--- src/rtl/raw8_frame_packer.sv ---
// raw8_frame_packer: packs RAW8 pixels four-per-word (first pixel in [7:0])
// and generates frame-RAM word address / write strobe with line and frame
// bookkeeping, short/long/missing-le/aborted-frame error flagging.
// Optional feature macro: RAW8_FRAME_PACKER_ERR_CNT_EN adds err_cnt_o, a
// saturating count of individual error events (cleared by reset only).
module raw8_frame_packer #(
  parameter int unsigned H_ACTIVE = 640,
  parameter int unsigned V_ACTIVE = 480,
  parameter int unsigned ADDR_W   = 17
) (
  input  logic              clk,
  input  logic              reset,
  input  logic              fs_i,
  input  logic              ls_i,
  input  logic              le_i,
  input  logic              pix_valid_i,
  input  logic [7:0]        pix_i,
  output logic [31:0]       data_o,
  output logic [ADDR_W-1:0] adress_o,
  output logic              we_o,
  output logic              frame_done_o,
  output logic [7:0]        frame_cnt_o,
  output logic              err_o
`ifdef RAW8_FRAME_PACKER_ERR_CNT_EN
  ,
  output logic [7:0]        err_cnt_o
`endif
);

  localparam int unsigned WPL = H_ACTIVE / 4;
  localparam int unsigned WW  = $clog2(WPL + 1);
  localparam int unsigned LW  = $clog2(V_ACTIVE + 1);
  localparam logic [WW-1:0]     WPL_L = WW'(WPL);
  localparam logic [LW-1:0]     VL    = LW'(V_ACTIVE);
  localparam logic [ADDR_W-1:0] WPL_A = ADDR_W'(WPL);

  typedef enum logic [1:0] {
    WAIT_FS = 2'd0,
    WAIT_LS = 2'd1,
    LINE    = 2'd2
  } state_t;

  state_t              r_state;
  state_t              w_state_nxt;

  logic [1:0]          r_idx;
  logic [WW-1:0]       r_word;
  logic [LW-1:0]       r_lcnt;
  logic [ADDR_W-1:0]   r_base;
  logic [31:0]         r_buf;
  logic [31:0]         r_data;
  logic [ADDR_W-1:0]   r_addr;
  logic                r_we;
  logic                r_done;
  logic [7:0]          r_fcnt;
  logic                r_err;

  logic                w_start;
  logic                w_abort;
  logic                w_ls_open;
  logic                w_in_line;
  logic                w_acc;
  logic                w_long;
  logic                w_stray;
  logic                w_eol;
  logic                w_miss_le;
  logic                w_full;
  logic [1:0]          w_idx_nxt;
  logic [WW-1:0]       w_word_nxt;
  logic                w_flush;
  logic                w_short;
  logic [LW-1:0]       w_lcnt_inc;
  logic                w_last;
  logic                w_write;
  logic                w_err_evt;
  logic [31:0]         w_buf_nxt;

  // State register
  always_ff @(posedge clk or negedge reset) begin
    if (!reset) r_state <= WAIT_FS;
    else        r_state <= w_state_nxt;
  end

  // Next-state: fs_i dominates; end of line either closes the frame or
  // opens the next line (ls_i without le_i) or waits for the next ls_i
  always_comb begin
    w_state_nxt = r_state;
    unique case (r_state)
      WAIT_FS: if (fs_i) w_state_nxt = WAIT_LS;
      WAIT_LS: begin
        if (fs_i)      w_state_nxt = WAIT_LS;
        else if (ls_i) w_state_nxt = LINE;
      end
      LINE: begin
        if (fs_i)          w_state_nxt = WAIT_LS;
        else if (w_eol) begin
          if (w_last)      w_state_nxt = WAIT_FS;
          else if (ls_i)   w_state_nxt = LINE;
          else             w_state_nxt = WAIT_LS;
        end
      end
      default: w_state_nxt = WAIT_FS;
    endcase
  end

  // Per-cycle decode of pixel acceptance, writes, line end and error events
  always_comb begin
    w_start    = fs_i && (r_state == WAIT_FS);
    w_abort    = fs_i && (r_state != WAIT_FS);
    w_ls_open  = !fs_i && (r_state == WAIT_LS) && ls_i;
    w_stray    = !fs_i && (r_state == WAIT_LS) && pix_valid_i;
    w_in_line  = !fs_i && (r_state == LINE);
    w_acc      = w_in_line && pix_valid_i && (r_word != WPL_L);
    w_long     = w_in_line && pix_valid_i && (r_word == WPL_L);
    w_eol      = w_in_line && (le_i || ls_i);
    w_miss_le  = w_in_line && ls_i && !le_i;
    w_full     = w_acc && (r_idx == 2'd3);
    w_idx_nxt  = r_idx + 2'(w_acc);
    w_word_nxt = r_word + WW'(w_full);
    // a pixel arriving with le_i is counted before the partial-word test
    w_flush    = w_eol && (w_idx_nxt != 2'd0);
    w_short    = w_eol && (w_word_nxt != WPL_L);
    w_lcnt_inc = (r_lcnt == VL) ? r_lcnt : r_lcnt + LW'(1);
    w_last     = w_eol && (w_lcnt_inc == VL);
    w_write    = w_full || w_flush;
    w_err_evt  = w_long || w_stray || w_short || w_miss_le;
    w_buf_nxt  = r_buf;
    if (w_acc) w_buf_nxt[8*r_idx +: 8] = pix_i;
  end

  // Datapath: packing buffer, line/frame counters, registered RAM outputs
  always_ff @(posedge clk or negedge reset) begin
    if (!reset) begin
      r_idx  <= '0;
      r_word <= '0;
      r_lcnt <= '0;
      r_base <= '0;
      r_buf  <= '0;
      r_data <= '0;
      r_addr <= '0;
      r_we   <= 1'b0;
      r_done <= 1'b0;
      r_fcnt <= '0;
      r_err  <= 1'b0;
    end else begin
      r_we   <= w_write;
      r_done <= w_last;
      if (w_write) begin
        r_data <= w_buf_nxt;
        r_addr <= r_base + ADDR_W'(r_word);
      end
      if (w_last) r_fcnt <= r_fcnt + 8'd1;

      if (w_start || w_abort) begin
        r_base <= '0;
        r_lcnt <= '0;
        r_idx  <= '0;
        r_word <= '0;
        r_buf  <= '0;
      end else if (w_eol) begin
        // base is frozen on the last line so no address can exceed the frame
        if (!w_last) r_base <= r_base + WPL_A;
        r_lcnt <= w_lcnt_inc;
        r_idx  <= '0;
        r_word <= '0;
        r_buf  <= '0;
      end else if (w_ls_open) begin
        r_idx  <= '0;
        r_word <= '0;
        r_buf  <= '0;
      end else if (w_acc) begin
        r_idx  <= w_idx_nxt;
        r_word <= w_word_nxt;
        r_buf  <= w_full ? '0 : w_buf_nxt;
      end

      // fs_i in WAIT_FS clears; an aborting fs_i clears and re-latches
      if (w_start)                   r_err <= 1'b0;
      else if (w_abort || w_err_evt) r_err <= 1'b1;
    end
  end

  assign data_o       = r_data;
  assign adress_o     = r_addr;
  assign we_o         = r_we;
  assign frame_done_o = r_done;
  assign frame_cnt_o  = r_fcnt;
  assign err_o        = r_err;

`ifdef RAW8_FRAME_PACKER_ERR_CNT_EN
  logic [7:0] r_ecnt;
  logic [2:0] w_ev_n;
  logic [8:0] w_ecnt_sum;

  // Number of distinct error events this cycle, added with saturation
  always_comb begin
    w_ev_n     = 3'(w_long) + 3'(w_stray) + 3'(w_short) + 3'(w_miss_le) + 3'(w_abort);
    w_ecnt_sum = {1'b0, r_ecnt} + {6'b0, w_ev_n};
  end

  // Saturating error-event counter, cleared only by reset
  always_ff @(posedge clk or negedge reset) begin
    if (!reset)             r_ecnt <= '0;
    else if (w_ecnt_sum[8]) r_ecnt <= '1;
    else                    r_ecnt <= w_ecnt_sum[7:0];
  end

  assign err_cnt_o = r_ecnt;
`endif

endmodule
--- config.mk ---
export PLATFORM = asap7
export DESIGN_NAME = raw8_frame_packer
export DESIGN_NICKNAME = d
export VERILOG_FILES = /design/src/rtl/raw8_frame_packer.sv
export SDC_FILE = /design/constraint.sdc
export NUM_CORES = 1
export LEC_CHECK = 0
export BUFFER_PORTS_ARGS = -buffer_cell BUFx2_ASAP7_75t_R
export CORE_MARGIN = 1.5
export CORE_UTILIZATION = 40
export CORNER = TC
export DETAILED_ROUTE_END_ITERATION = 6
export PLACE_DENSITY = 0.63
export SYNTH_ARGS = -nofsm -noshare
export SYNTH_HDL_FRONTEND = slang
export SYNTH_SLANG_ARGS = --single-unit
export TNS_END_PERCENT = 100
--- constraint.sdc ---
# times in ps, capacitances in fF
create_clock -name clk -period 520 [get_ports clk]
set_input_delay 104 -clock clk [delete_from_list [all_inputs] [get_ports clk]]
set_output_delay 104 -clock clk [all_outputs]
set_load 1 [all_outputs]
--- asap7_excerpts/config.mk ---
# Excerpt of asap7/config.mk
# A value set with ?= is a default, which the design's own settings replace.
export DONT_USE_CELLS          = *x1p*_ASAP7* *xp*_ASAP7*
export DONT_USE_CELLS          += SDF* ICG*
export PLACE_DENSITY ?= 0.60
export MIN_ROUTING_LAYER       ?= M2
export MIN_CLK_ROUTING_LAYER   ?= M4
export MAX_ROUTING_LAYER       ?= M7
--- asap7_excerpts/tech.lef ---
# Excerpt of asap7/lef/asap7_tech_1x_201209.lef
LAYER M2
  TYPE ROUTING ;
  DIRECTION HORIZONTAL ;
  WIDTH 0.018 ;
  PITCH 0.045 0.036 ;
END M2
LAYER M3
  TYPE ROUTING ;
  DIRECTION VERTICAL ;
  PITCH 0.036 ;
  WIDTH 0.018 ;
END M3
LAYER M4
  TYPE ROUTING ;
  DIRECTION HORIZONTAL ;
  PITCH 0.048 ;
  WIDTH 0.024 ;
END M4
LAYER M5
  TYPE ROUTING ;
  DIRECTION VERTICAL ;
  PITCH 0.048 ;
  WIDTH 0.024 ;
END M5
LAYER M6
  TYPE ROUTING ;
  DIRECTION HORIZONTAL ;
  PITCH 0.064 ;
  WIDTH 0.032 ;
END M6
LAYER M7
  TYPE ROUTING ;
  DIRECTION VERTICAL ;
  PITCH 0.064 ;
  WIDTH 0.032 ;
  TYPE ROUTING ;
  DIRECTION VERTICAL ;
END M7
# Excerpt of asap7/lef/asap7sc7p5t_28_R_1x_220121a.lef
SITE asap7sc7p5t
  CLASS CORE ;
  SIZE 0.054 BY 0.270 ;
END asap7sc7p5t
--- asap7_excerpts/setRC.tcl ---
# Excerpt of asap7/setRC.tcl
# kohm/um and fF/um, for estimates until the routed wires are extracted.
set_layer_rc -layer M2 -resistance 4.62311E-02 -capacitance 1.84542E-01
set_layer_rc -layer M3 -resistance 3.63251E-02 -capacitance 1.53955E-01
set_layer_rc -layer M4 -resistance 2.03083E-02 -capacitance 1.89434E-01
set_layer_rc -layer M5 -resistance 1.93005E-02 -capacitance 1.71593E-01
set_layer_rc -layer M6 -resistance 1.18619E-02 -capacitance 1.76146E-01
set_layer_rc -layer M7 -resistance 1.25311E-02 -capacitance 1.47030E-01
set_wire_rc -signal -resistance 3.23151E-02 -capacitance 1.73323E-01
set_wire_rc -clock -resistance 5.13971E-02 -capacitance 1.44549E-01
--- asap7_excerpts/cells.lib ---
/* An excerpt, not the whole library; the values are those that the flow read. Cells: for some kinds
   of gate, the type with the most total area after synthesis (run 1). Some cells of the worst setup
   path after layout (run 1) are included. Some of that path's arcs have their delay table, with
   only the index points near the path's slews and loads. Of an arc's conditions, only those that
   set its delay on the path are kept. Further tables are examples, with their first few index
   points only. Units and nominal conditions, the same in each file, are given once. Other cells,
   attributes and tables are omitted. */
/* asap7/lib/NLDM/asap7sc7p5t_AO_RVT_TT_nldm_211120.lib.gz */
library (asap7sc7p5t_AO_RVT_TT_nldm_211120) {
  delay_model : table_lookup;
  capacitive_load_unit (1,ff);
  leakage_power_unit : "1pW";
  time_unit : "1ps";
  voltage_unit : "1V";
  input_threshold_pct_fall : 50;
  input_threshold_pct_rise : 50;
  nom_temperature : 25;
  nom_voltage : 0.7;
  output_threshold_pct_fall : 50;
  output_threshold_pct_rise : 50;
  slew_lower_threshold_pct_fall : 10;
  slew_lower_threshold_pct_rise : 10;
  slew_upper_threshold_pct_fall : 90;
  slew_upper_threshold_pct_rise : 90;
  operating_conditions (PVT_0P7V_25C) {
    process : 1;
    temperature : 25;
    voltage : 0.7;
  }
  lu_table_template (delay_template_7x7_x1) {
    variable_1 : input_net_transition;
    variable_2 : total_output_net_capacitance;
  }
  cell (AO21x1_ASAP7_75t_R) {
    area : 0.08748;
    leakage_power () {
      value : 121.333;
    }
    pin (Y) {
      direction : output;
      function : "(A1 * A2) + (B)";
      max_capacitance : 46.08;
    }
    pin (A1) {
      direction : input;
      capacitance : 0.556025;
    }
    pin (A2) {
      direction : input;
      capacitance : 0.57002;
    }
    pin (B) {
      direction : input;
      capacitance : 0.570737;
    }
  }
  cell (AOI21x1_ASAP7_75t_R) {
    area : 0.11664;
    pin (Y) {
      direction : output;
      function : "(!A1 * !B) + (!A2 * !B)";
      max_capacitance : 23.04;
      timing () {
        related_pin : "B";
        timing_sense : negative_unate;
        timing_type : combinational;
        when : "(A1 * !A2)";
        cell_rise (delay_template_7x7_x1) {
          index_1 ("5, 10, 20");
          index_2 ("0.36, 0.72");
          values ( \
            "8.80199, 10.2761", \
            "10.3047, 11.7541", \
            "13.0771, 14.8806" \
          );
        }
      }
    }
    pin (A1) {
      direction : input;
      capacitance : 1.11252;
    }
    pin (A2) {
      direction : input;
      capacitance : 0.963289;
    }
    pin (B) {
      direction : input;
      capacitance : 1.13437;
    }
  }
}
/* asap7/lib/NLDM/asap7sc7p5t_INVBUF_RVT_TT_nldm_220122.lib.gz */
library (asap7sc7p5t_INVBUF_RVT_TT_nldm_211120) {
  lu_table_template (delay_template_7x7_x1) {
    variable_1 : input_net_transition;
    variable_2 : total_output_net_capacitance;
  }
  cell (BUFx3_ASAP7_75t_R) {
    area : 0.08748;
    pin (Y) {
      direction : output;
      function : "A";
      max_capacitance : 92.16;
      timing () {
        related_pin : "A";
        timing_sense : positive_unate;
        timing_type : combinational;
        cell_fall (delay_template_7x7_x1) {
          index_1 ("40, 80");
          index_2 ("11.52, 23.04");
          values ( \
            "41.1153, 53.6814", \
            "50.3196, 63.009" \
          );
        }
      }
    }
    pin (A) {
      direction : input;
      capacitance : 0.62959;
    }
  }
  cell (INVx1_ASAP7_75t_R) {
    area : 0.04374;
    leakage_power () {
      value : 51.1588;
    }
    pin (Y) {
      direction : output;
      function : "!A";
      max_capacitance : 46.08;
    }
    pin (A) {
      direction : input;
      capacitance : 0.619928;
    }
  }
  cell (INVx2_ASAP7_75t_R) {
    area : 0.05832;
    pin (Y) {
      direction : output;
      function : "!A";
      max_capacitance : 92.16;
      timing () {
        related_pin : "A";
        timing_sense : negative_unate;
        timing_type : combinational;
        cell_fall (delay_template_7x7_x1) {
          index_1 ("10, 20, 40");
          index_2 ("5.76, 11.52, 23.04");
          values ( \
            "14.5092, 23.8839, 42.5137", \
            "18.1067, 27.4291, 46.1422", \
            "24.2315, 34.7631, 53.3924" \
          );
        }
      }
    }
    pin (A) {
      direction : input;
      capacitance : 1.19281;
    }
  }
}
/* asap7/lib/NLDM/asap7sc7p5t_OA_RVT_TT_nldm_211120.lib.gz */
library (asap7sc7p5t_OA_RVT_TT_nldm_211120) {
  lu_table_template (delay_template_7x7_x1) {
    variable_1 : input_net_transition;
    variable_2 : total_output_net_capacitance;
  }
  cell (OA211x2_ASAP7_75t_R) {
    area : 0.11664;
    pin (Y) {
      direction : output;
      function : "(A1 * B * C) + (A2 * B * C)";
      max_capacitance : 92.16;
      timing () {
        related_pin : "C";
        timing_sense : positive_unate;
        timing_type : combinational;
        when : "(A1 * A2 * B)";
        cell_fall (delay_template_7x7_x1) {
          index_1 ("40, 80");
          index_2 ("1.44, 2.88, 5.76");
          values ( \
            "49.774, 53.8421, 60.2916", \
            "64.0913, 68.2256, 74.6866" \
          );
        }
      }
    }
    pin (A1) {
      direction : input;
      capacitance : 0.488092;
    }
    pin (A2) {
      direction : input;
      capacitance : 0.516908;
    }
    pin (B) {
      direction : input;
      capacitance : 0.393812;
    }
    pin (C) {
      direction : input;
      capacitance : 0.404454;
    }
  }
  cell (OA21x2_ASAP7_75t_R) {
    area : 0.10206;
    leakage_power () {
      value : 177.822;
    }
    pin (Y) {
      direction : output;
      function : "(A1 * B) + (A2 * B)";
      max_capacitance : 92.16;
    }
    pin (A1) {
      direction : input;
      capacitance : 0.554684;
    }
    pin (A2) {
      direction : input;
      capacitance : 0.584891;
    }
    pin (B) {
      direction : input;
      capacitance : 0.572654;
    }
  }
  cell (OA31x2_ASAP7_75t_R) {
    area : 0.2187;
    pin (Y) {
      direction : output;
      function : "(A1 * B1) + (A2 * B1) + (A3 * B1)";
      max_capacitance : 92.16;
      timing () {
        related_pin : "A2";
        timing_sense : positive_unate;
        timing_type : combinational;
        cell_rise (delay_template_7x7_x1) {
          index_1 ("40, 80");
          index_2 ("1.44, 2.88, 5.76");
          values ( \
            "36.6358, 40.5622, 47.238", \
            "45.9848, 50.0532, 56.8444" \
          );
        }
      }
    }
    pin (A1) {
      direction : input;
      capacitance : 0.881756;
    }
    pin (A2) {
      direction : input;
      capacitance : 0.886317;
    }
    pin (A3) {
      direction : input;
      capacitance : 1.06364;
    }
    pin (B1) {
      direction : input;
      capacitance : 0.5018;
    }
  }
}
/* asap7/lib/NLDM/asap7sc7p5t_SEQ_RVT_TT_nldm_220123.lib */
library (asap7sc7p5t_SEQ_RVT_TT_nldm_220123) {
  lu_table_template (delay_template_7x7) {
    variable_1 : input_net_transition;
    variable_2 : total_output_net_capacitance;
  }
  power_lut_template (passive_power_template_7x1) {
    variable_1 : input_transition_time;
  }
  cell (DFFASRHQNx1_ASAP7_75t_R) {
    area : 0.37908;
    leakage_power () {
      value : 288.555;
    }
    pin (QN) {
      direction : output;
      function : "IQN";
      max_capacitance : 46.08;
      timing () {
        related_pin : "CLK";
        timing_sense : non_unate;
        timing_type : rising_edge;
        cell_rise (delay_template_7x7) {
          index_1 ("10, 20, 40");
          index_2 ("2.88, 5.76");
          values ( \
            "66.7304, 80.8384", \
            "70.0939, 84.197", \
            "75.668, 89.7751" \
          );
        }
      }
    }
    pin (CLK) {
      direction : input;
      capacitance : 0.462899;
      internal_power () {
        when : "(!D * !RESETN * !SETN * !QN)";
        rise_power (passive_power_template_7x1) {
          index_1 ("5, 10");
          values ( \
            "0.267014, 0.264108" \
          );
        }
      }
    }
    pin (D) {
      direction : input;
      capacitance : 0.561679;
    }
    pin (RESETN) {
      direction : input;
      capacitance : 0.73979;
    }
    pin (SETN) {
      direction : input;
      capacitance : 1.07945;
    }
    ff (IQN,IQNN) {
      clear : "!SETN";
      clocked_on : "CLK";
      next_state : "!D";
      preset : "!RESETN";
    }
  }
}
/* asap7/lib/NLDM/asap7sc7p5t_SIMPLE_RVT_TT_nldm_211120.lib.gz */
library (asap7sc7p5t_SIMPLE_RVT_TT_nldm_211120) {
  lu_table_template (delay_template_7x7_x1) {
    variable_1 : input_net_transition;
    variable_2 : total_output_net_capacitance;
  }
  cell (AND4x1_ASAP7_75t_R) {
    area : 0.10206;
    pin (Y) {
      direction : output;
      function : "(A * B * C * D)";
      max_capacitance : 46.08;
      timing () {
        related_pin : "A";
        timing_sense : positive_unate;
        timing_type : combinational;
        cell_rise (delay_template_7x7_x1) {
          index_1 ("40, 80");
          index_2 ("1.44, 2.88, 5.76");
          values ( \
            "39.5415, 46.5247, 58.8428", \
            "46.7576, 53.8977, 66.5194" \
          );
        }
      }
    }
    pin (A) {
      direction : input;
      capacitance : 0.59462;
    }
    pin (B) {
      direction : input;
      capacitance : 0.552521;
    }
    pin (C) {
      direction : input;
      capacitance : 0.549304;
    }
    pin (D) {
      direction : input;
      capacitance : 0.567779;
    }
  }
  cell (NAND2x1_ASAP7_75t_R) {
    area : 0.08748;
    leakage_power () {
      value : 91.2355;
    }
    pin (Y) {
      direction : output;
      function : "(!A) + (!B)";
      max_capacitance : 46.08;
    }
    pin (A) {
      direction : input;
      capacitance : 0.990183;
    }
    pin (B) {
      direction : input;
      capacitance : 0.990331;
    }
  }
}
# Word level (Yosys, flattened, before mapping)
# Index checks and enable logic that the tools add are counted.
# W data, S select, Z words.
[word_totals]
reg_bits = 130
latch_bits = 0
ram_bits = 0
mem_bits_ro = 0
out_inout_bits = 60
n_memories = 0
[op_classes]
n_addsub = 7
multipliers = 0
div = 0
order_cmp = 0
n_eq_ne = 12
n_shift = 2
n_mux = 31
n_bitwise = 0
reduce_logical = 33
[ops]
columns = ["cell", "n"]
rows = [
  ["$mux W32", 6],
  ["$mux W17", 3],
  ["$neg A5 Y34", 1],
  ["$shift A8 B34 Y32 const A", 1],
  ["$shiftx A8 B34 Y32", 1],
  ["$bwmux W32", 1],
  ["$mux W8", 4],
  ["$mux W9", 3],
  ["$mux W2", 11],
  ["$eq A9 B9 Y1 const B", 2],
  ["$add A17 B8 Y17", 1],
  ["$add A17 B8 Y17 const B", 1],
  ["$logic_and A1 B1 Y1", 16],
  ["$ne A8 B8 Y1 const B", 2],
  ["$add A9 B1 Y9 const B", 1],
  ["$add A8 B1 Y8", 1],
  ["$add A8 B1 Y8 const B", 1],
  ["$eq A8 B8 Y1 const B", 1],
  ["$reduce_bool A2 Y1", 4],
  ["$logic_or A1 B1 Y1", 7],
  ["$ne A3 B3 Y1 const B", 2],
  ["$pmux W2 S3", 1],
  ["$eq A2 B2 Y1 const B", 2],
  ["$reduce_bool A4 Y1", 1],
  ["9 further kinds", 11],
]

# Longest topological paths before layout
# Gate-level depths: netlist (run 1).
[depth]
word_depth = 13
depth_mapped = 11

# Worst setup path after synthesis (run 1)
# OpenSTA, ideal clock, no wires.
[synth_timing]
kind = "input -> register"
start = "input port ls_i"
end = "register r_base[6]"
setup_time_ps = 27.9
t_arrival_ps = 341.9
required_time_ps = 492.1
slack_ps = 150.1
stages = 8
n_path_buf = 2
cell_sequence = "NOR2x1 > OR4x1 > BUFx3 > OR3x1 > OR3x1 > BUFx2 > OA211x2 > OAI21x1"
[synth_between]
elab_chain_len = 5
elab_cells_between_ends = 6
[synth_lines]
columns = ["item", "line", "source"]
rows = [
  ["from (decl)", "14", "input logic ls_i,"],
  ["$logic_or A1 B1 Y1 (*)", "115", "w_eol = w_in_line && (le_i || ls_i);"],
  ["$logic_and A1 B1 Y1 (*)", "115", ""],
  ["$logic_and A1 B1 Y1", "124", "w_last = w_eol && (w_lcnt_inc == VL);"],
  ["$ne A2 B1 Y1 (no source line)", "n/a", ""],
  ["$reduce_and A2 Y1 (no source line) (*)", "n/a", ""],
  ["to (signal assigned)", "162", "if (!w_last) r_base <= r_base + WPL_A;"],
  ["to (decl)", "49", "logic [ADDR_W-1:0] r_base;"],
]
# Every way passes the cells marked *; elsewhere a longest branch is shown, timed or not.
# A chain may end at the register's enable or synchronous reset.

# Final worst setup path (run 1)
[layout_timing]
start = "register r_word[0]"
end = "register r_data[27] (netlist: data_o[27])"
[layout_between]
elab_chain_len = 6
elab_cells_between_ends = 8
[layout_lines]
columns = ["item", "line", "source"]
rows = [
  ["from (decl)", "47", "logic [WW-1:0] r_word;"],
  ["from (signal assigned)", "173", "r_word <= w_word_nxt;"],
  ["$ne A8 B8 Y1 (*)", "113", "w_acc = w_in_line && pix_valid_i && (r_word != WPL_L);"],
  ["$logic_and A1 B1 Y1 (*)", "113", ""],
  ["$add A2 B1 Y2", "118", "w_idx_nxt = r_idx + 2'(w_acc);"],
  ["$reduce_bool A2 Y1", "121", "w_flush = w_eol && (w_idx_nxt != 2'd0);"],
  ["$logic_and A1 B1 Y1", "121", ""],
  ["$logic_or A1 B1 Y1", "125", "w_write = w_full || w_flush;"],
  ["to (signal assigned)", "149", "r_data <= w_buf_nxt;"],
  ["to (decl)", "51", "logic [31:0] r_data;"],
]
# Marked as above.

# Use of the excerpt's cells after synthesis (run 1)
[synth_cell_usage]
columns = ["cell", "n", "area_um2"]
rows = [
  ["DFFASRHQNx1", 125, 47.385],
  ["INVx1", 117, 5.118],
  ["NAND2x1", 44, 3.849],
  ["OA21x2", 35, 3.572],
  ["AO21x1", 39, 3.412],
  ["OA211x2", 22, 2.566],
  ["AOI21x1", 18, 2.100],
  ["BUFx3", 8, 0.700],
  ["OA31x2", 2, 0.437],
  ["AND4x1", 4, 0.408],
  ["INVx2", 3, 0.175],
  ["other types (31)", 251, 25.952],
  ["total", 668, 95.674],
]

# Cell delays on the worst setup path of the routed design (run 1)
# With extracted wires. A load is pins plus wire; the timer also models wire resistance, so a delay can differ from the table's value at that load.
[layout_launch]
kind = "register -> register"
launch_clk_at_ps = 83.7
[layout_path_arcs]
columns = ["cell", "pins", "edge_in_out", "wire_delay_in_ps", "in_slew_ps", "load_cap_fF", "arc_delay_ps"]
rows = [
  ["DFFASRHQNx1", "CLK -> QN", "rise -> rise", 0.0, 15.1, 5.21, 79.7],
  ["AND4x1", "A -> Y", "rise -> rise", 0.3, 60.6, 2.05, 46.2],
  ["AND5x2", "E -> Y", "rise -> rise", 0.1, 27.2, 10.25, 63.3],
  ["OA31x2", "A2 -> Y", "rise -> rise", 1.5, 58.6, 0.71, 38.9],
  ["OA22x2", "A2 -> Y", "rise -> rise", 0.1, 11.8, 1.94, 24.9],
  ["INVx2", "A -> Y", "rise -> fall", 0.1, 14.8, 11.85, 24.2],
  ["BUFx3", "A -> Y", "fall -> fall", 2.1, 46.8, 18.22, 45.8],
  ["OA211x2", "C -> Y", "fall -> fall", 5.8, 54.0, 1.36, 54.5],
  ["AOI21x1", "B -> Y", "fall -> rise", 0.1, 16.6, 0.67, 13.5],
]
[layout_capture]
t_arrival_ps = 485.0
required_time_ps = 580.5
slack_ps = 95.4

==> results.md, run 1 <==
* Status: finished, final reports clean
* Slowest Stage Delay on Critical Path at 80 ps
* Nets at 873
* Final Slew Violations at 0
* CTS max path bufs at 2
* Setup Skew at 5.081 ps
* Top post-synthesis cells by area: DFFASRHQNx1, INVx1, NAND2x1
* Post-Route Utilization at 48.37%
* Pwr Density at 5295 mW/mm^2
* Core area at 233.5 um^2
* Peak Freq at 2.355 GHz
* Largest net degree at the start of global routing at 82
* Asr flop ratio synth at 100.0%
* Root buffer cell: BUFx4
* First-pass GRT wire length at 3036 um
* Hold-fix buffers, CTS at 0
* Syn-to-layout area delta at 18.06%
* GPL Wtd Cong at 0.5526
* Layout fillers at 1225
* Synth Instances at 668
* Maximum VDD drop at 0.002019 V
* Vias per inst at 6.748
* Number of remaining DRC errors at 0
* CTS Buf Count at 17
* Wire length on M3 at 920 um
* Total number of vias at 6627
* GR Util All Layers at 6.831%
* Die area at 341.0 um^2
* Critical Path RT at 580 ps
* WL M2 at 778 um
* Routed Antenna Nets at 0
* Syn avg cell area at 0.1432 um^2
* DP HPWL at 1323 um
* Starting density of the core at 40.97%
* Reg-to-reg slack, setup at 95 ps
* Leak at 82.86 nW
* Wire per inst at 1.944 um
* Post-CTS Setup Bufs at 0
* DR pass1 iterations at 4
* Worst hold path type: input port to async pin
* Critical-path maximum fanout at 23
* Synth Cell Area at 95.67 um^2
* Final hold violation count at 0
* DIE WIDTH at 18.47 um
* CTS tree: built
* Fin crit share at 81.65%
* YS warnings at 1
* Relative slew margins at 49.18%
* Top cell type's share of synthesized area at 49.53%
* Routed WL at 1909 um
* Seq/Total Area, Yosys at 49.53%
* Antenna diodes at 0
* Synth Register Bits at 125
* Clk slew on worst S/H paths at 15 ps
* Main synth FF type: DFFASRHQNx1
* H-tree depth at 4
* IO buf count at 73
* Sequential cell area at 47.39 um^2
* Setup TNS Final at 0 ps
* Top Ports at 74
* Crit path DAT at 485 ps
* Site Rows at 56
* Crit-path cells: AND4x1, AND5x2, OA31x2, OA22x2, INVx2, BUFx3, OA211x2, AOI21x1
* DRT iter0 DRCs at 141
* Critical Path Start: r_word[0]
* Min Tclk post-route at 424.6 ps
* CP Capture Type: flip-flop
* Layout cell share with drive strength beyond 1 at 27.36%
* Slowest CP cell: DFFASRHQNx1
* Distinct cells, synth at 42
* Number of global-route vias before repair at 5847
* Kind of critical path: flip-flop to flip-flop
* Cell taking the most area after synthesis: DFFASRHQNx1
* Worst slew pin tran at 162.6 ps
* Post_cts resized at 0
* RSZ-0062 raised after global routing: false
* Wire length on M4 at 171 um
* Multi-input gate area at 39.91 um^2
* Max-cap viol count at 0
* Clk Latency, worst-skew pair at 84 ps
* Sink Count at 125
* Worst Setup Start Kind: flip-flop
* Die height at 18.47 um
* Final setup violation count at 0
* Reg-to-reg critical path startpoint: r_word[0]
* GR Overflow Total at 0
[cell type report]
| cell class | count | share of cell area, % |
|---|---|---|
| Timing Repair Buffer | 82 | 5.525 |
| Sequential cell | 125 | 41.95 |
| Inverter | 120 | 4.686 |
| Clock buffer | 22 | 3.718 |
| Multi-Input combinational cell | 385 | 35.33 |
| Clock inverter | 10 | 1.020 |
| Tie cell | 126 | 4.879 |
| Tap cell | 112 | 2.891 |
[logic make-up after synthesis]
family                     count (synthesis)  synth area share, %
and+or+nand+nor                          199                19.08
AOI/OAI and AO/OA                        169                19.67
buffers and inverters                    156                8.671
DFF                                      125                49.53
xor gates and xnor gates                  14                2.393
adders and majority gates                  3               0.5639
other                                      2              0.09144
[sequential cells by signal (all words and copies together), names as in the netlist]
| signal | count |
|---|---|
| adress_o | 17 |
| data_o | 32 |
| err_o | 1 |
| frame_cnt_o | 8 |
| frame_done_o | 1 |
| r_base | 12 |
| r_buf | 32 |
| r_idx | 2 |
| r_lcnt | 9 |
| r_state | 2 |
| r_word | 8 |
| we_o | 1 |
[final timing paths]
check                         endpoint  depth (start not counted)
setup / recovery            data_o[27]                          8
hold / removal             adress_o[2]                          1
setup reg to reg            data_o[27]                          8
hold reg to reg             data_o[31]                          1
max in group asynchronous    r_base[8]                          2
min in group clk             r_buf[10]                          2
[Yosys cell counts (2+ instances only)]
library cell    n
AOI21x1        18
NOR2x1         19
BUFx3           8
AND3x1         38
OA22x2          2
NOR3x1          2
NAND2x1        44
AND4x1          4
OR3x1          28
XOR2x2          2
BUFx2          24
BUFx6f          3
XNOR2x1         3
XNOR2x2         9
AND2x2         28
OR2x2          15
OA31x2          2
OR5x1           5
AO221x1         8
OA211x2        22
OAI21x1        12
OA21x2         35
INVx2           3
DFFASRHQNx1   125
AO21x1         39
INVx1         117
AO32x1         26
FAx1            2
OR4x1          12
[worst max-delay path, delay by kind of cell (launching register included)]
family | cells | cell delay, ps
DFF | 1 | 80
AOI/OAI and AO/OA | 4 | 132
buffers and inverters | 2 | 70
and+or+nand+nor | 2 | 109
[stage by stage]
step	hold WS [ps]	setup slack, ps	cells	power, W	instance area [um^2]
2_1_floorplan	56.03	150.1	792	0.0002722	101.1
3_3_place_gp	58.00	99.87	950	0.0003023	107.6
3_5_place_dp	58.43	96.64	950	0.0003024	107.6
4_1_cts	41.40	99.42	982	0.0006026	113.0
5_1_grt	40.57	79.98	982	0.0006178	113.0
6_report	39.23	95.43	982	0.0005981	113.0
[where the power goes]
part,switching [W],internal (W)
registers,0.0000104,0.000209
clock network,0.000126,0.000175
logic,0.0000440,0.0000338
total,0.000180,0.000418
[cells in the final DEF (no fill, tap or decap), types with 2 or more instances in the layout]
cell           n
FAx1           2
DFFASRHQNx1  125
NOR2x1        19
AO21x1        39
OAI21x1       12
BUFx10        18
XNOR2x1        3
OA31x2         2
OA22x2         2
INVx4          3
NOR3x1         2
AND2x2        28
OR3x1         28
NAND2x1       44
INVx3          2
BUFx2         73
INVx2          3
INVx1        117
XNOR2x2        9
BUFx3          8
BUFx6f         2
OR2x2         15
BUFx8          2
OA211x2       22
OR5x1          5
AND3x1        38
XOR2x2         2
OR4x1         12
AO221x1        8
OA21x2        35
TIEHIx1      125
INVx5          3
AOI21x1       18
AND4x1         4
AO32x1        26
[metal layers]
layer / track usage, % / share of wire, %
M7: 0 / 0
M6: 0 / 0
M5: 1.616 / 2.0
M4: 2.490 / 9.0
M3: 13.16 / 48
M2: 16.29 / 41
Power figures use the tool's default switching activity.
==> run 2, diff against run 1 <==
--- a/config.mk
+++ b/config.mk
@@ -5,12 +5,13 @@
 export SDC_FILE = /design/constraint.sdc
 export NUM_CORES = 1
 export LEC_CHECK = 0
+export ABC_AREA = 1
 export BUFFER_PORTS_ARGS = -buffer_cell BUFx2_ASAP7_75t_R
 export CORE_MARGIN = 1.5
 export CORE_UTILIZATION = 40
 export CORNER = TC
 export DETAILED_ROUTE_END_ITERATION = 6
-export PLACE_DENSITY = 0.63
+export PLACE_DENSITY = 0.65
 export SYNTH_ARGS = -nofsm -noshare
 export SYNTH_HDL_FRONTEND = slang
 export SYNTH_SLANG_ARGS = --single-unit
==> constraint.sdc (replaced) <==
# times in ps, capacitances in fF
create_clock -name clk -period 345 [get_ports clk]
set_input_delay 69 -clock clk [delete_from_list [all_inputs] [get_ports clk]]
set_output_delay 69 -clock clk [all_outputs]
set_load 1 [all_outputs]
==> run 2 against run 1 <==
The flow now finishes with violations (max-slew violations). Flip-flop and latch count did not move. Global-route usage down 0.24 points. Design area is 7.3% higher. Sequential power increased by 49%. Combinational power grew to 2.8 times the previous value. Clock skew up 3.3 ps. Largest power group unchanged.
==> results.md, run 2 <==
* Status: finished with violations
* Failing checks: max-slew violations
* Layout fillers at 1267
* Hold slack at 13.82 ps
* Most frequent cells in the layout: DFFASRHQNx1, TIEHIx1, INVx1, AO21x1, NOR2x1
* Die height at 18.56 um
* DP Area at 114.7 um^2
* Die area at 344.4 um^2
* Syn avg cell area at 0.1397 um^2
* Fin crit share at 99.95%
* CTS tree: built
* Slowest Stage Delay on Critical Path at 62 ps
* Crit path DAT at 410 ps
* DIE WIDTH at 18.56 um
* Sequential cell area at 47.39 um^2
* Final Slew Violations at 26
* Peak Freq at 2.900 GHz
* Total number of vias at 6566
* Top Layer Used: M5
* Distinct cells, synth at 36
* Number of remaining DRC errors at 0
* Final hold violation count at 0
* GPL Wtd Cong at 0.5298
* Starting density of the core at 40.60%
* Top cell type's share of synthesized area at 48.94%
* Seq/Total Area, Yosys at 48.94%
* Largest net degree at the start of global routing at 126
* Worst slew pin tran at 334.9 ps
* Routed Antenna Nets at 0
* Wire length on M3 at 881 um
* Kind of critical path: flip-flop to flip-flop
* Top-count cell post-synth: DFFASRHQNx1
* Relative slew margins at -4.643%
* Setup Skew at 8.409 ps
* Pwr Total at 0.001009 W
* WL M2 at 795 um
* Core area at 238.5 um^2
* IO buf count at 73
* Post-route cell area at 121.2 um^2
* Main synth FF type: DFFASRHQNx1
* Final setup violation count at 0
* Vias per inst at 6.091
* DP HPWL at 1333 um
* Setup TNS Final at 0 ps
* Pwr Density at 8325 mW/mm^2
* Maximum VDD drop at 0.003567 V
* YS warnings at 1
* Clk Latency, worst-skew pair at 86 ps
* DRT iter0 DRCs at 140
* Synth Instances at 693
* Layout cell share with drive strength beyond 1 at 28.73%
* Slowest CP cell: DFFASRHQNx1
* DR pass1 iterations at 4
* Commonest cells in the netlist: DFFASRHQNx1, INVx1, AO21x1
* Site Rows at 57
* Cell taking the most area after synthesis: DFFASRHQNx1
* Number of global-route vias before repair at 5894
* Routed WL at 1839 um
* CTS max path bufs at 2
* CP Capture Type: flip-flop
* Critical Path RT at 410 ps
* Top post-synthesis cells by area: DFFASRHQNx1, AO21x1, NOR2x1
* Leak at 103.6 nW
* Asr flop ratio synth at 100.0%
* Crit-path cells: INVx2, MAJx2, FAx1, NOR2x1, AND3x4, AND3x1, NAND2x1, NOR2x1, NAND2x1, AND2x2, OA21x2, AO21x1
* H-tree depth at 4
* Wire length on M4 at 132 um
* RSZ-0062 raised after global routing: true
* Max-cap viol count at 0
* Worst hold path type: input port to async pin
* CTS Buf Count at 17
* First-pass GRT wire length at 2959 um
* Clk slew on worst S/H paths at 15 ps
* GR Util All Layers at 6.589%
* Post-Route Utilization at 50.83%
* Nets at 967
* Synth Register Bits at 125
* Synth Cell Area at 96.83 um^2
* Syn-to-layout area delta at 25.22%
* GR Overflow Total at 0
* Critical-path maximum fanout at 2
* Multi-input gate area at 41.99 um^2
* Wire per inst at 1.706 um
* Root buffer cell: BUFx4
* Sink Count at 125
* Worst Setup Start Kind: flip-flop
* Antenna diodes at 0
* Top Ports at 74
* Min Tclk post-route at 344.8 ps
run 2: area by class of cell:
cell class	instances	area share (%)
clock buffers	22	3.595
flip-flops and latches	125	39.08
inverters	112	4.209
clock inverters	10	0.7576
repair inverters	3	0.2285
multi-input cells	423	34.63
tie cells	126	4.545
repair buffers	143	10.21
well taps	114	2.742
run 2: repair_timing:
action                     in CTS  in global routing
setup buffers                   1                  6
gates resized for setup         1                  7
hold buffers                    0                  1
gates cloned                    0                  3
hold endpoints to repair        0                  1
setup endpoints to repair       2                 38
pin swaps                       1                  3
run 2: cells by family after synthesis:
logic type | Yosys count | synth area share (%)
xor gates and xnor gates | 27 | 4.487
adders and majority gates | 3 | 0.5571
and+or+nand+nor | 255 | 24.17
other | 2 | 0.09035
buffers and inverters | 143 | 7.785
DFF | 125 | 48.94
AOI/OAI and AO/OA | 138 | 13.97
run 2: routing by layer:
metal | up-vias | GRT usage [%]
M2 | 3687 | 16.21
M4 | 43 | 2.100
M6 | 0 | 0
M3 | 272 | 12.64
M5 | 0 | 1.396
M1 | 2564 | -
M7 | - | 0
run 2: final timing paths:
kind,depth (start not counted),slack [ps],startpoint,end
max,12,0.2,r_word[6],adress_o[15]
min,3,14,reset,r_base[13]
max reg2reg,12,0.2,r_word[6],adress_o[15]
min reg2reg,1,56,r_base[9],r_base[9]
max in group asynchronous,3,209,reset,r_buf[8]
min in group clk,2,20,pix_i[0],data_o[24]
run 2: worst max-delay path, delay by kind of cell (launching register included):
family | cells | cell delay (ps)
flops | 1 | 62
compound gates | 2 | 35
simple gates | 7 | 149
buf+inv | 1 | 14
fa+ha+maj | 2 | 63
run 2: report_power, final:
group | total (W) | switching [W] | internal [W]
clock | 0.000465 | 0.000190 | 0.000275
sequential | 0.000326 | 0.0000228 | 0.000303
combinational | 0.000218 | 0.000122 | 0.0000966
total | 0.00101 | 0.000335 | 0.000675
run 2: through the flow:
stage,worst slack (ps),std cells
floorplan,-24.53,817
global placement,1.493,1035
detailed placement,-5.455,1035
CTS,0.5966,1068
global route,-11.33,1078
finish,0.1871,1078
==> run 3, diff against run 2 <==
--- a/config.mk
+++ b/config.mk
@@ -6,10 +6,11 @@
 export NUM_CORES = 1
 export LEC_CHECK = 0
 export ABC_AREA = 1
-export BUFFER_PORTS_ARGS = -buffer_cell BUFx2_ASAP7_75t_R
+export BUFFER_PORTS_ARGS = -buffer_cell BUFx3_ASAP7_75t_R
 export CORE_MARGIN = 1.5
 export CORE_UTILIZATION = 40
 export CORNER = TC
+export CTS_BUF_LIST = BUFx8_ASAP7_75t_R
 export DETAILED_ROUTE_END_ITERATION = 6
 export PLACE_DENSITY = 0.65
 export SYNTH_ARGS = -nofsm -noshare
==> constraint.sdc (replaced) <==
# times in ps, capacitances in fF
create_clock -name clk -period 300 [get_ports clk]
set_input_delay 60 -clock clk [delete_from_list [all_inputs] [get_ports clk]]
set_output_delay 60 -clock clk [all_outputs]
set_load 1 [all_outputs]
==> run 3 against run 2 <==
The run ends with negative setup slack unresolved. Hold slack lost 5.3 ps. Non-clock buffer count is 61 higher. Largest cell class unchanged. Routed wire length grew 8.9%. Flip-flop and latch count stayed put. Fmax increased by 1.8%. Die area unchanged. Worst setup slack got worse by 39 ps.
==> results.md, run 3 (synthesis results as in run 2) <==
* Final Slew Violations at 0
* Largest net degree at the start of global routing at 35
* CTS max path bufs at 2
* Worst slew pin tran at 109.9 ps
* Clk Latency, worst-skew pair at 63 ps
* Critical-path maximum fanout at 5
* Final worst slack at -38.87 ps
* Peak Freq at 2.951 GHz
* Final hold violation count at 0
* Layout fillers at 1237
* Setup Skew at 4.389 ps
* First-pass GRT wire length at 3256 um
* GR Layer Usage M2 at 16.94%
* Status: finished with violations
* Top Ports at 74
* DP HPWL at 1405 um
* Sequential cell area at 47.39 um^2
* DIE WIDTH at 18.56 um
* Antenna diodes at 0
* Pwr Total at 0.001123 W
* Leak at 134.4 nW
* Multi-input gate area at 46.50 um^2
* Crit path DAT at 381 ps
* Layout cell share with drive strength beyond 1 at 37.13%
* Die area at 344.4 um^2
* Post-route cell area at 134.2 um^2
* WL M2 at 788 um
* Final setup violation count at 105
* Total number of vias at 6953
* Starting density of the core at 40.60%
* Min Tclk post-route at 338.9 ps
* Routed WL at 2003 um
* Number of remaining DRC errors at 0
* Worst hold path type: input port to async pin
* Critical Path RT at 342 ps
* Clk slew on worst S/H paths at 16 ps
* Relative slew margins at 65.65%
* Wire length on M4 at 157 um
* Failing checks: negative setup slack
* Wire length on M3 at 1026 um
* CTS tree: built
* Pwr Density at 8371 mW/mm^2
* CP Capture Type: flip-flop
* Root buffer cell: BUFx8
* CTS Buf Count at 17
* Core area at 238.5 um^2
* Routed Antenna Nets at 0
* M3 usage at 15.25%
* Vias per inst at 6.099
* Worst Setup Start Kind: flip-flop
* Nets at 1029
* RSZ-0062 raised after global routing: true
* Sink Count at 125
* Routing usage on M4 at 1.931%
* Site Rows at 57
* GR Util All Layers at 7.292%
* DR pass1 iterations at 4
* Reg-to-reg slack, setup at -39 ps
* Fin crit share at 113.0%
* GRT busiest layer: M2
* Maximum VDD drop at 0.003203 V
* Kind of critical path: flip-flop to flip-flop
* Post-Route Utilization at 56.24%
* DRT iter0 DRCs at 160
* IO buf count at 73
* Most common cell after layout, fill and taps aside: BUFx3
* Most frequent cells in the layout: BUFx3, DFFASRHQNx1, TIEHIx1, INVx1, AO21x1
* GPL Wtd Cong at 0.5412
* H-tree depth at 4
* Max-cap viol count at 0
* Number of global-route vias before repair at 6420
* Syn-to-layout area delta at 38.55%
* GR Overflow Total at 0
* Wire per inst at 1.757 um
* DP Area at 121.2 um^2
* Die height at 18.56 um
[run 3: changes by cell type in the layout (fill, tap and decap cells not counted), moves of 4 or more]
cell,before,now
INVx2,9,13
BUFx12f,0,11
NOR2x1,85,56
NOR2x2,3,32
AND2x4,1,37
BUFx2,73,2
BUFx6f,14,22
BUFx3,55,167
BUFx8,1,19
BUFx10,21,0
AND2x2,45,9
[run 3: layer usage]
layer | part of all wire (%) | vias up
M1 | - | 2689
M7 | 0 | -
M6 | 0 | 0
M3 | 51 | 300
M5 | 1.5 | 0
M2 | 39 | 3924
M4 | 7.8 | 40
[run 3: per-stage QoR]
stage | hold slack [ps] | instances | setup TNS [ps] | setup slack, ps
detailed placement | 56.71 | 1073 | -2685 | -44.34
global route | 5.836 | 1140 | -3666 | -50.55
floorplan | 38.84 | 817 | -2927 | -69.22
finish | 8.533 | 1140 | -2415 | -38.87
CTS | 8.577 | 1135 | -2201 | -35.73
global placement | 56.61 | 1073 | -2474 | -41.37
[run 3: worst paths after layout]
path,startpoint,end,cells after the start
min reg2reg,adress_o[12],adress_o[12],1
min in group clk,pix_i[0],data_o[24],2
min,reset,r_buf[11],1
max reg2reg,r_lcnt[1],r_base[16],12
max,r_lcnt[1],r_base[16],12
max in group asynchronous,reset,r_base[10],2
[run 3: where the power goes]
group	leakage, nW	internal (W)	switching (W)
registers	18.5	0.000348	0.0000223
clock network	5.78	0.000233	0.000210
logic	110	0.000144	0.000166
total	134	0.000725	0.000398
[run 3: critical path: stages, from the launching register on]
cell and delay (ps):
DFFASRHQNx1 73, NOR2x2 17, AND2x4 23, NAND2x2 10, OR2x6 28, NOR2x2 12
XOR2x1 25, INVx2 10, OR4x2 46, NAND2x2 19, BUFx6f 26, INVx8 13
OAI21x1 13
[run 3: repair_timing]
| item | CTS | global route |
|---|---|---|
| cloned | 15 | 1 |
| endpoints found under the hold margin | 0 | 0 |
| setup buffers | 17 | 5 |
| setup endpoints to repair | 109 | 112 |
| hold buffers | 0 | 0 |
| pin swaps | 29 | 15 |
| resized for setup | 70 | 29 |
[run 3: layout make-up]
cell class | instances | area share [%]
clock inverter | 13 | 0.9673
timing repair inverter | 4 | 0.3261
multi-input combinational | 423 | 34.66
clock buffer | 19 | 2.478
tie | 126 | 4.108
tap | 114 | 2.478
sequential | 125 | 35.32
timing repair buffer | 204 | 15.72
inverter | 112 | 3.945
